### src/rtl/bids_pkg.sv
// rtl/bids_pkg.sv - shared opcode, error-code and state definitions for the auction controller
package bids_pkg;

    typedef enum logic [3:0] {
        OP_NOP        = 4'd0,
        OP_UNLOCK     = 4'd1,
        OP_LOCK       = 4'd2,
        OP_SEL        = 4'd3,
        OP_LOAD_BAL   = 4'd4,
        OP_SET_MASK   = 4'd5,
        OP_SET_TIMER  = 4'd6,
        OP_BID_CHARGE = 4'd7
    } c_op_e;

    typedef enum logic [2:0] {
        CERR_NONE     = 3'd0,
        CERR_BAD_KEY  = 3'd1,
        CERR_UNLOCKED = 3'd2,
        CERR_START    = 3'd3,
        CERR_BAD_OP   = 3'd4,
        CERR_TIE      = 3'd5
    } c_err_e;

    typedef enum logic [1:0] {
        BERR_NONE    = 2'd0,
        BERR_OUTSIDE = 2'd1,
        BERR_FUNDS   = 2'd2,
        BERR_MASKED  = 2'd3
    } b_err_e;

    typedef enum logic [1:0] {
        ST_UNLOCKED,
        ST_LOCKED,
        ST_ROUND,
        ST_RESULT
    } state_e;

    localparam int                 TIMER_W   = 16;
    localparam logic [TIMER_W-1:0] TIMER_RST = 16'hF;

endpackage

### src/rtl/bid_channel.sv
// rtl/bid_channel.sv - one bidder: balance, current bid, request acknowledge/error and debits
module bid_channel
    import bids_pkg::*;
#(
    parameter int AMT_W = 16,
    parameter int BAL_W = 32
) (
    input  logic             clk,
    input  logic             reset_n,
    input  logic             in_round,
    input  logic             clear,
    input  logic             debit_win,
    input  logic             load,
    input  logic [BAL_W-1:0] load_val,
    input  logic [BAL_W-1:0] cost,
    input  logic             mask,
    input  logic             bid,
    input  logic [AMT_W-1:0] amt,
    input  logic             retract,
    output logic             ack,
    output logic [1:0]       err,
    output logic [BAL_W-1:0] balance,
    output logic [AMT_W-1:0] cur
);

    // One extra bit so amt + cost never wraps
    logic [BAL_W:0] need;
    logic           affordable;

    assign need       = (BAL_W+1)'(amt) + (BAL_W+1)'(cost);
    assign affordable = {1'b0, balance} >= need;

    always_ff @(posedge clk or negedge reset_n) begin
        if (!reset_n) begin
            ack     <= 1'b0;
            err     <= BERR_NONE;
            balance <= '0;
            cur     <= '0;
        end else begin
            ack <= 1'b0;
            err <= BERR_NONE;
            if (load) begin
                balance <= load_val;
            end
            if (clear) begin
                cur <= '0;
                if (debit_win) begin
                    balance <= balance - BAL_W'(cur);
                end
            end
            if (bid || retract) begin
                if (!in_round) begin
                    err <= BERR_OUTSIDE;
                end else if (bid) begin
                    if (!mask) begin
                        err <= BERR_MASKED;
                    end else if (!affordable) begin
                        err <= BERR_FUNDS;
                        if (balance >= cost) begin
                            balance <= balance - cost;
                        end
                    end else begin
                        cur     <= amt;
                        balance <= balance - cost;
                        ack     <= 1'b1;
                    end
                end else begin
                    cur <= '0;
                    ack <= 1'b1;
                end
            end
        end
    end

endmodule

### src/rtl/bids_n_arbiter.sv
// rtl/bids_n_arbiter.sv - N-bidder sealed-bid auction controller: FSM, config registers, round timer, max/tie resolution
module bids_n_arbiter
    import bids_pkg::*;
#(
    parameter int N     = 3,
    parameter int AMT_W = 16,
    parameter int BAL_W = 32
) (
    input  logic               clk,
    input  logic               reset_n,
    input  logic [N-1:0]       bid,
    input  logic [N*AMT_W-1:0] bid_amt,
    input  logic [N-1:0]       retract,
    input  logic               c_start,
    input  logic [3:0]         c_op,
    input  logic [31:0]        c_data,
    output logic [N-1:0]       ack,
    output logic [2*N-1:0]     bidder_err,
    output logic [N-1:0]       win,
    output logic [N*BAL_W-1:0] balance,
    output logic [AMT_W-1:0]   max_bid,
    output logic               ready,
    output logic               round_over,
    output logic [2:0]         err
);

    localparam int SEL_W = $clog2(N);

    state_e             state, state_d;
    logic [31:0]        key;
    logic [N-1:0]       mask;
    logic [TIMER_W-1:0] timer, cnt;
    logic [BAL_W-1:0]   cost;
    logic [SEL_W-1:0]   sel;
    logic               c_start_q, start_rise, cfg_we;
    logic [2:0]         err_d;
    logic [AMT_W-1:0]   cur [N];
    logic [AMT_W-1:0]   max_v;
    logic               tie;
    logic [N-1:0]       win_d;

    assign start_rise = c_start & ~c_start_q;

    always_ff @(posedge clk or negedge reset_n) begin
        if (!reset_n) state <= ST_UNLOCKED;
        else          state <= state_d;
    end

    always_comb begin
        state_d = state;
        case (state)
            ST_UNLOCKED: if (c_op == OP_LOCK) state_d = ST_LOCKED;
            ST_LOCKED: begin
                if (c_op == OP_UNLOCK && c_data == key) state_d = ST_UNLOCKED;
                else if (start_rise)                    state_d = ST_ROUND;
            end
            ST_ROUND:  if (!c_start || cnt == '0) state_d = ST_RESULT;
            ST_RESULT: state_d = ST_LOCKED;
            default:   state_d = ST_UNLOCKED;
        endcase
    end

    // Command legality and controller error; a legal UNLOCKED command still executes under c_start
    always_comb begin
        err_d  = CERR_NONE;
        cfg_we = 1'b0;
        case (state)
            ST_UNLOCKED: begin
                if (c_op == OP_UNLOCK)  err_d = CERR_UNLOCKED;
                else if (c_op[3])       err_d = CERR_BAD_OP;
                else begin
                    cfg_we = 1'b1;
                    if (c_start) err_d = CERR_START;
                end
            end
            ST_LOCKED: begin
                if (c_op == OP_UNLOCK && c_data != key) err_d = CERR_BAD_KEY;
                else if (c_op >= 4'd2)                  err_d = CERR_BAD_OP;
            end
            ST_ROUND:  if (c_op != OP_NOP) err_d = CERR_BAD_OP;
            ST_RESULT: begin
                if (tie)                   err_d = CERR_TIE;
                else if (c_op != OP_NOP)   err_d = CERR_BAD_OP;
            end
            default: err_d = CERR_NONE;
        endcase
    end

    // A strictly larger bid clears any tie seen so far among smaller values
    always_comb begin
        max_v = '0;
        tie   = 1'b0;
        win_d = '0;
        for (int i = 0; i < N; i++) begin
            if (cur[i] > max_v) begin
                max_v = cur[i];
                tie   = 1'b0;
            end else if (cur[i] == max_v && cur[i] != '0) begin
                tie = 1'b1;
            end
        end
        for (int i = 0; i < N; i++) begin
            win_d[i] = !tie && (max_v != '0) && (cur[i] == max_v);
        end
    end

    always_ff @(posedge clk or negedge reset_n) begin
        if (!reset_n) begin
            key        <= '0;
            mask       <= '1;
            timer      <= TIMER_RST;
            cost       <= BAL_W'(1);
            sel        <= '0;
            cnt        <= '0;
            c_start_q  <= 1'b0;
            win        <= '0;
            max_bid    <= '0;
            ready      <= 1'b0;
            round_over <= 1'b0;
            err        <= CERR_NONE;
        end else begin
            ready      <= 1'b1;
            c_start_q  <= c_start;
            err        <= err_d;
            round_over <= (state == ST_RESULT);
            if (cfg_we) begin
                case (c_op)
                    OP_LOCK:       key   <= c_data;
                    OP_SEL:        sel   <= SEL_W'(c_data % 32'(N));
                    OP_SET_MASK:   mask  <= c_data[N-1:0];
                    OP_SET_TIMER:  timer <= c_data[TIMER_W-1:0];
                    OP_BID_CHARGE: cost  <= BAL_W'(c_data);
                    default:       ;
                endcase
            end
            if (state == ST_LOCKED && state_d == ST_ROUND) begin
                cnt     <= timer;
                win     <= '0;
                max_bid <= '0;
            end else if (state == ST_ROUND && cnt != '0) begin
                cnt <= cnt - TIMER_W'(1);
            end
            if (state == ST_RESULT) begin
                win     <= win_d;
                max_bid <= tie ? '0 : max_v;
            end
        end
    end

    for (genvar i = 0; i < N; i++) begin : g_ch
        bid_channel #(
            .AMT_W(AMT_W),
            .BAL_W(BAL_W)
        ) u_ch (
            .clk      (clk),
            .reset_n  (reset_n),
            .in_round (state == ST_ROUND),
            .clear    (state == ST_RESULT),
            .debit_win(win_d[i]),
            .load     (cfg_we && c_op == OP_LOAD_BAL && sel == SEL_W'(i)),
            .load_val (BAL_W'(c_data)),
            .cost     (cost),
            .mask     (mask[i]),
            .bid      (bid[i]),
            .amt      (bid_amt[i*AMT_W +: AMT_W]),
            .retract  (retract[i]),
            .ack      (ack[i]),
            .err      (bidder_err[2*i +: 2]),
            .balance  (balance[i*BAL_W +: BAL_W]),
            .cur      (cur[i])
        );
    end

endmodule

### config.mk
export PLATFORM = ihp-sg13g2
export DESIGN_NAME = bids_n_arbiter
export DESIGN_NICKNAME = d
export VERILOG_FILES = /design/src/rtl/bids_pkg.sv /design/src/rtl/bid_channel.sv /design/src/rtl/bids_n_arbiter.sv
export SDC_FILE = /design/constraint.sdc
export NUM_CORES = 1
export LEC_CHECK = 0
export BUFFER_PORTS_ARGS = -buffer_cell sg13g2_buf_4
export CORE_ASPECT_RATIO = 0.5
export CORE_MARGIN = 20
export CORE_UTILIZATION = 47
export DETAILED_ROUTE_END_ITERATION = 10
export PLACE_DENSITY = 0.76
export SLEW_MARGIN = 20
export SYNTH_ARGS = -nofsm -noshare
export SYNTH_HDL_FRONTEND = slang
export SYNTH_SLANG_ARGS = --single-unit
### constraint.sdc
create_clock -name clk -period 6.4 [get_ports clk]
set_clock_uncertainty 0.05 [all_clocks]
set_input_delay 1.28 -clock clk [delete_from_list [all_inputs] [get_ports clk]]
set_output_delay 1.28 -clock clk [all_outputs]
set_load 0.1 [all_outputs]
==> results of run 1 <==
## cells in the final DEF, fill, tap and decap left out, types with 5 or more instances in the layout
cell,instances
o21ai_1,474
mux2_1,81
buf_16,50
and2_1,72
nand2_1,420
a21oi_1,281
a21o_1,82
nor2_1,375
a22oi_1,154
a221oi_1,144
nand4_1,53
nor4_2,6
inv_1,246
buf_1,386
nand2b_1,94
dfrbpq_1,281
nor4_1,65
nor2b_1,61
or3_1,24
and3_1,15
nand3_1,133
and4_1,18
nor3_1,165
buf_4,222
or2_1,64
buf_2,5
xnor2_1,326
xor2_1,85
nand3b_1,26
or4_1,19
## metal layers
metal,vias up,share of wire,GRT usage
Metal1,15200,-,-
Metal2,14684,0.46,0.298
Metal3,1997,0.44,0.203
Metal4,80,0.089,0.00863
Metal5,-,0.010,0.00328
## power groups by stage
stage	registers (mW)	logic [mW]	clock network, mW
2_1_floorplan	4.55	7.17	0
3_3_place_gp	4.04	9.39	0
3_5_place_dp	4.06	9.61	0
4_1_cts	4.04	9.66	1.74
5_1_grt	4.13	10.6	1.81
6_report	4.06	9.88	1.75
## through the flow
| step | util | total power [mW] | cells |
|---|---|---|---|
| after floorplan | - | 11.7 | 4374 |
| after global placement | 0.487 | 13.4 | 4396 |
| after detailed placement | 0.487 | 13.7 | 4396 |
| after CTS | 0.507 | 15.4 | 4447 |
| after global routing | 0.507 | 16.5 | 4450 |
| final | 0.507 | 15.7 | 4450 |
## layout make-up
class | instances | area [um^2]
multi-input cells | 3255 | 33200
repair buffers | 613 | 6070
flip-flops and latches | 281 | 13800
inverters | 249 | 1360
fillers | 6572 | 55100
clock buffers | 50 | 2270
tie cells | 1 | 7.26
clock inverters | 1 | 5.44
## sequential cells by signal, summed over array words and instances (netlist names)
name / count
ready: 1
g_ch.u_ch.err: 6
mask: 3
cost: 32
g_ch.u_ch.ack: 3
timer: 16
sel: 2
max_bid: 16
err: 3
state: 2
key: 32
g_ch.u_ch.balance: 96
c_start_q: 1
win: 3
g_ch.u_ch.cur: 48
cnt: 16
round_over: 1
## repair_timing
action                     4_1_cts  5_1_grt
setup endpoints to repair        0       13
setup buffers                    0        3
resized for setup                0        1
## worst paths after layout
| check | startpoint | endpoint | slack (ns) | cells after the start |
|---|---|---|---|---|
| worst max-delay path | c_data[29] | sel[0]$_DFFE_PN0P_ | 0.27 | 27 |
| worst min-delay path | timer[1]$_DFFE_PN1P_ | cnt[1]$_DFFE_PN0P_ | 0.22 | 1 |
| worst max register to register | g_ch[0].u_ch.cur[10]$_DFF_PN0_ | g_ch[1].u_ch.balance[8]$_DFF_PN0_ | 0.41 | 25 |
| worst min register to register | timer[1]$_DFFE_PN1P_ | cnt[1]$_DFFE_PN0P_ | 0.22 | 1 |
| max in group asynchronous | reset_n | win[0]$_DFFE_PN0P_ | 3.70 | 7 |
| min in group asynchronous | reset_n | sel[1]$_DFFE_PN0P_ | 1.38 | 2 |
## cells by family (layout without fill, tap and decap cells)
family | after synthesis | in the layout | share of synthesized area
buffers and inverters | 837 | 913 | 0.123
muxes | 83 | 83 | 0.0282
and+or+nand+nor | 1625 | 1625 | 0.263
DFF | 281 | 281 | 0.257
AOI/OAI and AO/OA | 1136 | 1136 | 0.218
xor gates and xnor gates | 411 | 411 | 0.111
other | 1 | 1 | 0.000135
==> summary.md, run 1 <==
| Metric | Value |
|---|---|
| P_leak | `3740 nW` |
| Initial core utilization | `0.479` |
| CTS Hold Bufs | `0` |
| Routed WL | `146000 um` |
| Worst setup SP type | `primary input` |
| WP data required | `6.50 ns` |
| Antenna Nets Post-Route | `0` |
| I/O pins | `222` |
| Core Region | `112000 um^2` |
| Synth Net Count | `4467` |
| PortBufs | `221` |
| Max-cap viol count | `0` |
| WL/cell | `32.7 um` |
| Hold slack final | `roughly 0.22 ns` |
| Vias in the first global route | `29106` |
| Root Driver | `buf_16` |
| TritonCTS clock tree | `done` |
| Mapped Area | `53600 um^2` |
| Die Area | `144000 um^2` |
| HPWL after DPL | `approximately 120000 um` |
| Status | `finished, final reports clean` |
| DP Area | `54400 um^2` |
| Slew of the pin with the lowest slew margin | `0.960 ns` |
| Dpl ws | `-0.0505 ns` |
| CP max stage delay | `0.35 ns` |
| Top cells by area, synth | `dfrbpq_1 26%, xnor2_1 8.8%, o21ai_1 8.0%` |
| Row count | `62` |
| Placer Congestion | `0.564` |
| Synthesized area per cell | `12.3 um^2` |
| Data arrival time of the worst path | `6.23 ns` |
| Synth Register Bits | `281` |
| Nets | `4539` |
| Most instantiated cells after synthesis | `474 x o21ai_1, 420 x nand2_1, 419 x buf_1, 375 x nor2_1, 326 x xnor2_1` |
| Final worst slack | `0.272 ns` |
| Final Hold Fails | `0` |
| Int Power | `~8.3 mW` |
| Post-synth top area cell | `dfrbpq_1` |
| Slew Limit Fails | `0` |
| DR vias | `31961` |
| Tapcells | `0` |
| Critical path peak fanout | `8` |
| Die Y | `279 um` |
| Share of cells above drive strength 1 | `0.0685` |
| CP max-delay cell | `a221oi_1` |
| WL Metal4 | `around 13000 um` |
| Switch Pwr | `7.42 mW` |
| Combinational share of power | `0.630` |
| Area delta synth->final | `5.82%` |
| Worst-Skew Late Latency | `0.28 ns` |
| Die span in x | `518 um` |
| CTS Buf Count | `45` |
| Clock Tree Buf Depth | `3` |
| GRT Residual Overflow | `0` |
| First-pass GRT wire length | `215000 um` |
| Normalized max-slew margin | `0.617` |
| Max IR drop VDD | `approximately 17000 uV` |
| Vias/cell | `7.18` |
| Final setup vio count | `0` |
| GRT Total Usage | `0.126` |
| CP bufs+invs | `5` |
| Sequential share of power | `0.259` |
| Sequential fraction of the synthesis area | `0.257` |
| Critical path class | `in -> reg` |
| Fmax | `around 160 MHz` |
| Post-Syn Instances | `4374` |
| Count leader, synth | `o21ai_1` |
| DRC viols | `0` |
| Sink Count | `~280` |
| DR pass1 iterations | `5` |
| Post-synth top area share | `0.257` |
| Initial DRC count | `2956` |
| Worst hold path type | `reg -> reg` |
| RSZ-0062 raised after global routing | `false` |
| PD cells | `277 nW/um^2` |
| Crit path max-delay family | `compound AO/OA/AOI/OAI gates` |
| Setup TNS | `0 ns` |
| Sw Share | `0.473` |
| Clk pwr share | `0.111` |
| Initial antenna violation count | `0` |
| Period utilization | `0.957` |
| Post-synthesis cell type count | `39` |
| Clock transition at the registers of the reported paths | `roughly 0.02 ns` |
| Ys flop type | `dfrbpq_1` |
| Max-fanout violation count | `0` |
| DRT Metal2 WL | `about 67000 um` |
| H-Tree Depth | `3` |
| Finished Cell Area | `56700 um^2` |
| Worst setup EP type | `register` |
| Largest net degree at the start of global routing | `9` |
| Min Tclk post-route | `just over 6 ns` |
| Metal3 Wirelength | `64100 um` |
| Antenna cells | `0` |
| Ys Warns | `1` |
Power figures use the tool's default switching activity.
==> run 2: changes to the inputs <==
Settings changed: ABC_AREA set to 1.
==> summary.md, run 2 <==
| Metric | Value |
|---|---|
| Most used cell, CP | `nand2_2` |
| Cells after DPL | `4188 (-4.7%)` |
| Commonest non-fill, non-tap cell in the layout | `nand2_1` |
| Worst-Skew Late Latency | `0.28 ns (about the same)` |
| Post-synth top area share | `0.299 (+0.0424)` |
| Setup TNS | `0 ns (unchanged)` |
| Crit path to | `sel[1]$_DFFE_PN0P_` |
| Post-synth top area cell | `dfrbpq_1` |
| Vias in the first global route | `26371 (-9.4%)` |
| Count leader, synth | `nand2_1` |
| Max IR drop VDD | `23200 uV (+37%)` |
| Slew of the pin with the lowest slew margin | `0.653 ns (-0.307 ns)` |
| Initial DRC count | `2194 (-26%)` |
| Root Driver | `buf_16` |
| H-Tree Depth | `3 (unchanged)` |
| Antenna Nets Post-Route | `0 (unchanged)` |
| Hold slack final | `0.238 ns (+0.0154 ns)` |
| Vias/cell | `6.72 (-6.5%)` |
| Synth Register Bits | `281 (unchanged)` |
| Synthesized area per cell | `11.3 um^2 (-7.7%)` |
| Initial core utilization | `0.483 (+0.00368)` |
| Final Hold Fails | `0 (unchanged)` |
| Antenna cells | `0 (unchanged)` |
| P_leak | `3040 nW (-19%)` |
| Mapped Area | `46000 um^2 (-14%)` |
| Row count | `57 (-8.1%)` |
| R2R Setup Slk | `0.44 ns (+0.03 ns)` |
| Synth Net Count | `4160 (-6.9%)` |
| Clock Tree Buf Depth | `3 (unchanged)` |
| Die Y | `261 um (-6.3%)` |
| Max-fanout violation count | `0 (unchanged)` |
| Worst r2r src | `g_ch[1].u_ch.balance[1]$_DFF_PN0_` |
| First-pass GRT wire length | `195000 um (-9.2%)` |
| Data arrival time of the worst path | `6.47 ns (+0.24 ns)` |
| WL/cell | `31.3 um (-4.3%)` |
| PD cells | `283 nW/um^2 (+2.2%)` |
| CTS Buf Count | `45 (unchanged)` |
| Most instantiated cells after synthesis | `716 x nand2_1, 588 x nor2_1, 451 x inv_1, 392 x o21ai_1, 281 x dfrbpq_1` |
| Status | `finished, final reports clean` |
| Core Region | `95300 um^2 (-15%)` |
| Min Tclk post-route | `6.36 ns (+0.228 ns)` |
| Critical path peak fanout | `6 (-2)` |
| Normalized max-slew margin | `0.740 (+0.122)` |
| Placer Congestion | `0.560 (-0.69%)` |
| Cell Count, Final, Fillers Out | `4259 (-4.3%)` |
| Initial antenna violation count | `0 (unchanged)` |
| Worst hold path type | `reg -> reg` |
| PortBufs | `221 (unchanged)` |
| Die span in x | `482 um (-6.8%)` |
| Area delta synth->final | `10.4%` |
| HPWL after DPL | `109000 um (-8.8%)` |
| DRC viols | `0 (unchanged)` |
| GRT Residual Overflow | `0 (unchanged)` |
| Routed WL | `133000 um (-8.4%)` |
| CP max-delay cell | `nand3_1` |
| DR pass1 iterations | `6 (+1)` |
| DR vias | `28604 (-11%)` |
| Top flop regs | `g_ch.u_ch.balance (96), g_ch.u_ch.cur (48)` |
| Nets | `4348 (-4.2%)` |
| Crit path launch | `c_data[30]` |
| Critical path class | `in -> reg` |
| Sequential fraction of the synthesis area | `0.299 (+0.0424)` |
| Worst setup SP type | `primary input` |
| Max-cap viol count | `0 (unchanged)` |
| Share of cells above drive strength 1 | `0.0920 (+0.0235)` |
| CP max stage delay | `0.18 ns (-0.17 ns)` |
| Final setup vio count | `0 (unchanged)` |
| Tapcells | `0 (unchanged)` |
| Period utilization | `0.993 (+0.0356)` |
| Clock transition at the registers of the reported paths | `0.03 ns (about the same)` |
| RSZ-0062 raised after global routing | `true` |
| Top cells by area, synth | `dfrbpq_1 30%, nand2_1 11%, nor2_1 9.3%` |
| I/O pins | `222 (unchanged)` |
| FF-to-FF End | `g_ch[1].u_ch.balance[28]$_DFF_PN0_` |
| Largest net degree at the start of global routing | `9 (unchanged)` |
| Most frequent cells in the layout | `709 x nand2_1, 586 x nor2_1, 451 x inv_1` |
| Slew Limit Fails | `0 (unchanged)` |
| Ys Warns | `1 (unchanged)` |
| Worst hold stages | `2 (+1)` |
| GRT Total Usage | `0.132 (+0.00583)` |
| Worst setup EP type | `register` |
| R2r worst-path depth | `43 (+72%)` |
| Post-synthesis cell type count | `36 (-7.7%)` |
| Sink Count | `281 (unchanged)` |
| TritonCTS clock tree | `done` |
| Post-Syn Instances | `4067 (-7.0%)` |
| Die Area | `126000 um^2 (-13%)` |
| Biggest register | `g_ch.u_ch.balance` |
| Max FFs per register | `96 (unchanged)` |
| WP data required | `6.51 ns (about the same)` |
| Ys flop type | `dfrbpq_1` |
| Fmax | `157 MHz (-3.6%)` |
## run 2: repair_timing
item	in CTS	in global routing
setup endpoints to repair	0	74
hold buffers	0	0
setup buffers	0	20
resized for setup	0	20
## run 2: routing by layer
layer / wire (um) / global-route usage / up-vias
Metal5: 1140 / 0.00258 / -
Metal1: - / - / 13640
Metal2: 61800 / 0.313 / 13255
Metal3: 58900 / 0.212 / 1625
Metal4: 11600 / 0.00943 / 84
## run 2: critical path: cells and delay by family
kind          cells  cell delay, ns
buf+inv           6            0.52
simple gates     56            4.63
## run 2: report_power, final
group	switching (mW)	internal (mW)
combinational	5.78	2.84
sequential	0.638	3.36
clock	0.611	1.14
## run 2: per-stage QoR
step | utilization | area, um^2 | power, mW | setup slack, ns
detailed placement | 0.506 | 48200 | 12.3 | -0.183
CTS | 0.530 | 50500 | 14.1 | 0.117
global route | 0.533 | 50800 | 15.1 | -0.293
global placement | 0.506 | 48200 | 12.1 | 0.214
floorplan | - | 46000 | 10.2 | 0.648
finish | 0.533 | 50800 | 14.4 | 0.0446
## run 2: area by class of cell
| class | instances | area, um^2 |
|---|---|---|
| sequential | 281 | 13800 |
| clock buffer | 50 | 2270 |
| multi-input combinational | 2986 | 26900 |
| fill | 5661 | 44500 |
| inverter | 462 | 2550 |
| tie | 1 | 7.26 |
| clock inverter | 1 | 5.44 |
| timing repair buffer | 478 | 5260 |
## run 2: worst min-delay path by stage
stage / from / end / slack [ns]
final: timer[7]$_DFFE_PN0P_ / timer[7]$_DFFE_PN0P_ / 0.24
after global routing: timer[2]$_DFFE_PN1P_ / timer[2]$_DFFE_PN1P_ / 0.25
after CTS: cost[4]$_DFFE_PN0P_ / cost[4]$_DFFE_PN0P_ / 0.24
after detailed placement: cost[4]$_DFFE_PN0P_ / cost[4]$_DFFE_PN0P_ / 0.23
after global placement: cost[4]$_DFFE_PN0P_ / cost[4]$_DFFE_PN0P_ / 0.23
after floorplan: timer[15]$_DFFE_PN0P_ / timer[15]$_DFFE_PN0P_ / 0.22
## run 2: cells by family (layout without fill, tap and decap cells)
kind of cell / after synthesis / count (layout) / share of synthesized area
flip-flops: 281 / 281 / 0.299
AND/OR/NAND/NOR: 1933 / 1933 / 0.338
AO/OA/AOI/OAI: 817 / 817 / 0.172
buffers and inverters: 799 / 991 / 0.116
multiplexers: 1 / 1 / 0.000394
other: 1 / 1 / 0.000158
XOR/XNOR: 235 / 235 / 0.0742
==> run 3: changes to the inputs <==
==> constraint.sdc (replaced) <==
create_clock -name clk -period 6.4 [get_ports clk]
set_clock_uncertainty 0.05 [all_clocks]
set_input_delay 1.6 -clock clk [delete_from_list [all_inputs] [get_ports clk]]
set_output_delay 1.6 -clock clk [all_outputs]
set_load 0.1 [all_outputs]
==> summary.md, run 3 (synthesis gave the netlist of run 2 again) <==
| Metric | Value |
|---|---|
| Status | `finished, violations left` |
| Failing checks | `negative setup slack` |
| Multi-input logic area | `27000 um^2 (+0.15%)` |
| Initial antenna violation count | `0 (unchanged)` |
| PortBufs | `221 (unchanged)` |
| R2R Setup Slk | `0.42 ns (-0.02 ns)` |
| Tapcells | `0 (unchanged)` |
| CTS Buf Count | `45 (unchanged)` |
| Initial core utilization | `0.483 (unchanged)` |
| Cell Count, Final, Fillers Out | `4287 (+0.66%)` |
| Slew of the pin with the lowest slew margin | `0.704 ns (+0.0507 ns)` |
| Share of cells above drive strength 1 | `0.0963 (+0.00430)` |
| DP Area | `48300 um^2 (about the same)` |
| Root Driver | `buf_16` |
| Max-cap viol count | `0 (unchanged)` |
| CP max stage delay | `0.16 ns (-0.02 ns)` |
| Clock Tree Buf Depth | `3 (unchanged)` |
| RSZ-0062 raised after global routing | `true` |
| Final worst slack | `-0.191 ns (-0.236 ns)` |
| WP depth | `63 (+1.6%)` |
| P_leak | `3030 nW (-0.17%)` |
| Worst-Skew Late Latency | `0.29 ns (about the same)` |
| Max FFs per register | `96 (unchanged)` |
| Commonest non-fill, non-tap cell in the layout | `nand2_1` |
| Clock transition at the registers of the reported paths | `0.02 ns (about the same)` |
| Finished Cell Area | `51000 um^2 (+0.40%)` |
| Placer Congestion | `0.548 (-2.1%)` |
| Row count | `57 (unchanged)` |
| Initial DRC count | `2410 (+9.8%)` |
| CP bufs+invs | `9 (+3)` |
| HPWL after DPL | `110000 um (+0.20%)` |
| Die span in x | `482 um (unchanged)` |
| Hold slack final | `0.240 ns (+0.00211 ns)` |
| Routed WL | `134000 um (+0.34%)` |
| Antenna Nets Post-Route | `0 (unchanged)` |
| FF-to-FF End | `g_ch[0].u_ch.balance[28]$_DFF_PN0_` |
| Worst setup EP type | `register` |
| Crit path to | `sel[1]$_DFFE_PN0P_` |
| Crit path launch | `c_data[31]` |
| DRC viols | `0 (unchanged)` |
| Worst hold path type | `reg -> reg` |
| Antenna cells | `0 (unchanged)` |
| Register area | `13800 um^2 (unchanged)` |
| Min Tclk post-route | `6.59 ns (+0.236 ns)` |
| Fin util | `0.535 (+0.00213)` |
| Period utilization | `1.03 (+0.0368)` |
| Largest net degree at the start of global routing | `9 (unchanged)` |
| Vias in the first global route | `26560 (+0.72%)` |
| Max IR drop VDD | `24900 uV (+7.3%)` |
| Worst setup SP type | `primary input` |
| Normalized max-slew margin | `0.719 (-0.0202)` |
| Critical path class | `in -> reg` |
| First-pass GRT wire length | `196000 um (+0.61%)` |
| Nets | `4376 (+0.64%)` |
| DR pass1 iterations | `5 (-1)` |
| Fmax | `152 MHz (-3.6%)` |
| I/O pins | `222 (unchanged)` |
| Most used cell, CP | `nand3_1` |
| Area delta synth->final | `10.8%` |
| Cells after DPL | `4201 (+0.31%)` |
| GRT Residual Overflow | `0 (unchanged)` |
| Sink Count | `281 (unchanged)` |
| Slew Limit Fails | `0 (unchanged)` |
| TritonCTS clock tree | `done` |
| Die Y | `261 um (unchanged)` |
| Vias/cell | `6.69 (-0.33%)` |
| Biggest register | `g_ch.u_ch.balance` |
| Core Region | `95300 um^2 (unchanged)` |
| WL/cell | `31.2 um (-0.32%)` |
| H-Tree Depth | `3 (unchanged)` |
| GRT Total Usage | `0.133 (+0.00107)` |
| Crit path max-delay family | `simple AND/OR/NAND/NOR gates` |
| Top flop regs | `g_ch.u_ch.balance (96), g_ch.u_ch.cur (48)` |
| PD cells | `283 nW/um^2 (about the same)` |
| Filler Cell Count | `5605 (-0.99%)` |
| Data arrival time of the worst path | `6.70 ns (+0.23 ns)` |
| Critical path peak fanout | `7 (+1)` |
| Worst r2r src | `cost[0]$_DFFE_PN1P_` |
| Final Hold Fails | `0 (unchanged)` |
| Dpl ws | `-0.455 ns (-0.273 ns)` |
| Final setup vio count | `2 (+2)` |
| DR vias | `28697 (+0.33%)` |
| WP data required | `6.51 ns (about the same)` |
| Max-fanout violation count | `0 (unchanged)` |
| Most frequent cells in the layout | `703 x nand2_1, 585 x nor2_1, 452 x inv_1` |
| R2r worst-path depth | `46 (+7.0%)` |
| CP max-delay cell | `nand3_1` |
| Die Area | `126000 um^2 (unchanged)` |
-- run 3: changes by cell type in the layout (fill, tap and decap cells not counted), sizes merged --
cell,delta
buf,+28
-- run 3: routing by layer --
metal	wire length, um	share of wire	GRT usage
Metal2	62100	0.46	0.316
Metal3	59100	0.44	0.214
Metal4	11500	0.086	0.00767
Metal5	1280	0.0095	0.00306
-- run 3: worst reg2reg max path, delay by kind of cell, from the launching register on --
| family | cells | stage delay, ns |
|---|---|---|
| buffers and inverters | 6 | 0.84 |
| AND/OR/NAND/NOR | 16 | 1.32 |
| flip-flops | 1 | 0.22 |
| AO/OA/AOI/OAI | 24 | 3.40 |
-- run 3: report_power, final --
part	internal [mW]	switching [mW]	total [mW]
clock network	1.14	0.609	1.75
registers	3.36	0.639	4.00
logic	2.84	5.82	8.66
-- run 3: how the worst min path moves through the flow --
| stage | startpoint | endpoint | slack [ns] | cells past startpoint |
|---|---|---|---|---|
| CTS | timer[0]$_DFFE_PN1P_ | timer[0]$_DFFE_PN1P_ | 0.24 | 2 |
| detailed placement | timer[0]$_DFFE_PN1P_ | timer[0]$_DFFE_PN1P_ | 0.23 | 2 |
| finish | timer[0]$_DFFE_PN1P_ | timer[0]$_DFFE_PN1P_ | 0.24 | 2 |
| global placement | timer[3]$_DFFE_PN1P_ | timer[3]$_DFFE_PN1P_ | 0.23 | 2 |
| global route | cnt[10]$_DFFE_PN0P_ | cnt[10]$_DFFE_PN0P_ | 0.25 | 2 |
| floorplan | timer[15]$_DFFE_PN0P_ | timer[15]$_DFFE_PN0P_ | 0.22 | 2 |
-- run 3: area by class of cell --
| class | count | share of cell area |
|---|---|---|
| Clock inverter | 1 | 0.000107 |
| Multi-Input combinational cell | 2986 | 0.529 |
| Sequential cell | 281 | 0.270 |
| Timing Repair Buffer | 506 | 0.106 |
| Clock buffer | 50 | 0.0445 |
| Tie cell | 1 | 0.000142 |
| Inverter | 462 | 0.0500 |
-- run 3: what timing repair did --
item / CTS / global route
pin swaps: 5 / 38
setup endpoints to repair: 2 / 110
resized for setup: 0 / 34
setup buffers: 5 / 30
hold buffers: 0 / 0
-- run 3: through the flow --
stage	setup TNS, ns	power [mW]
global placement	-0.0684	12.1
global route	-0.955	15.2
CTS	0	14.1
detailed placement	-0.872	12.3
floorplan	0	10.2
finish	-0.363	14.4
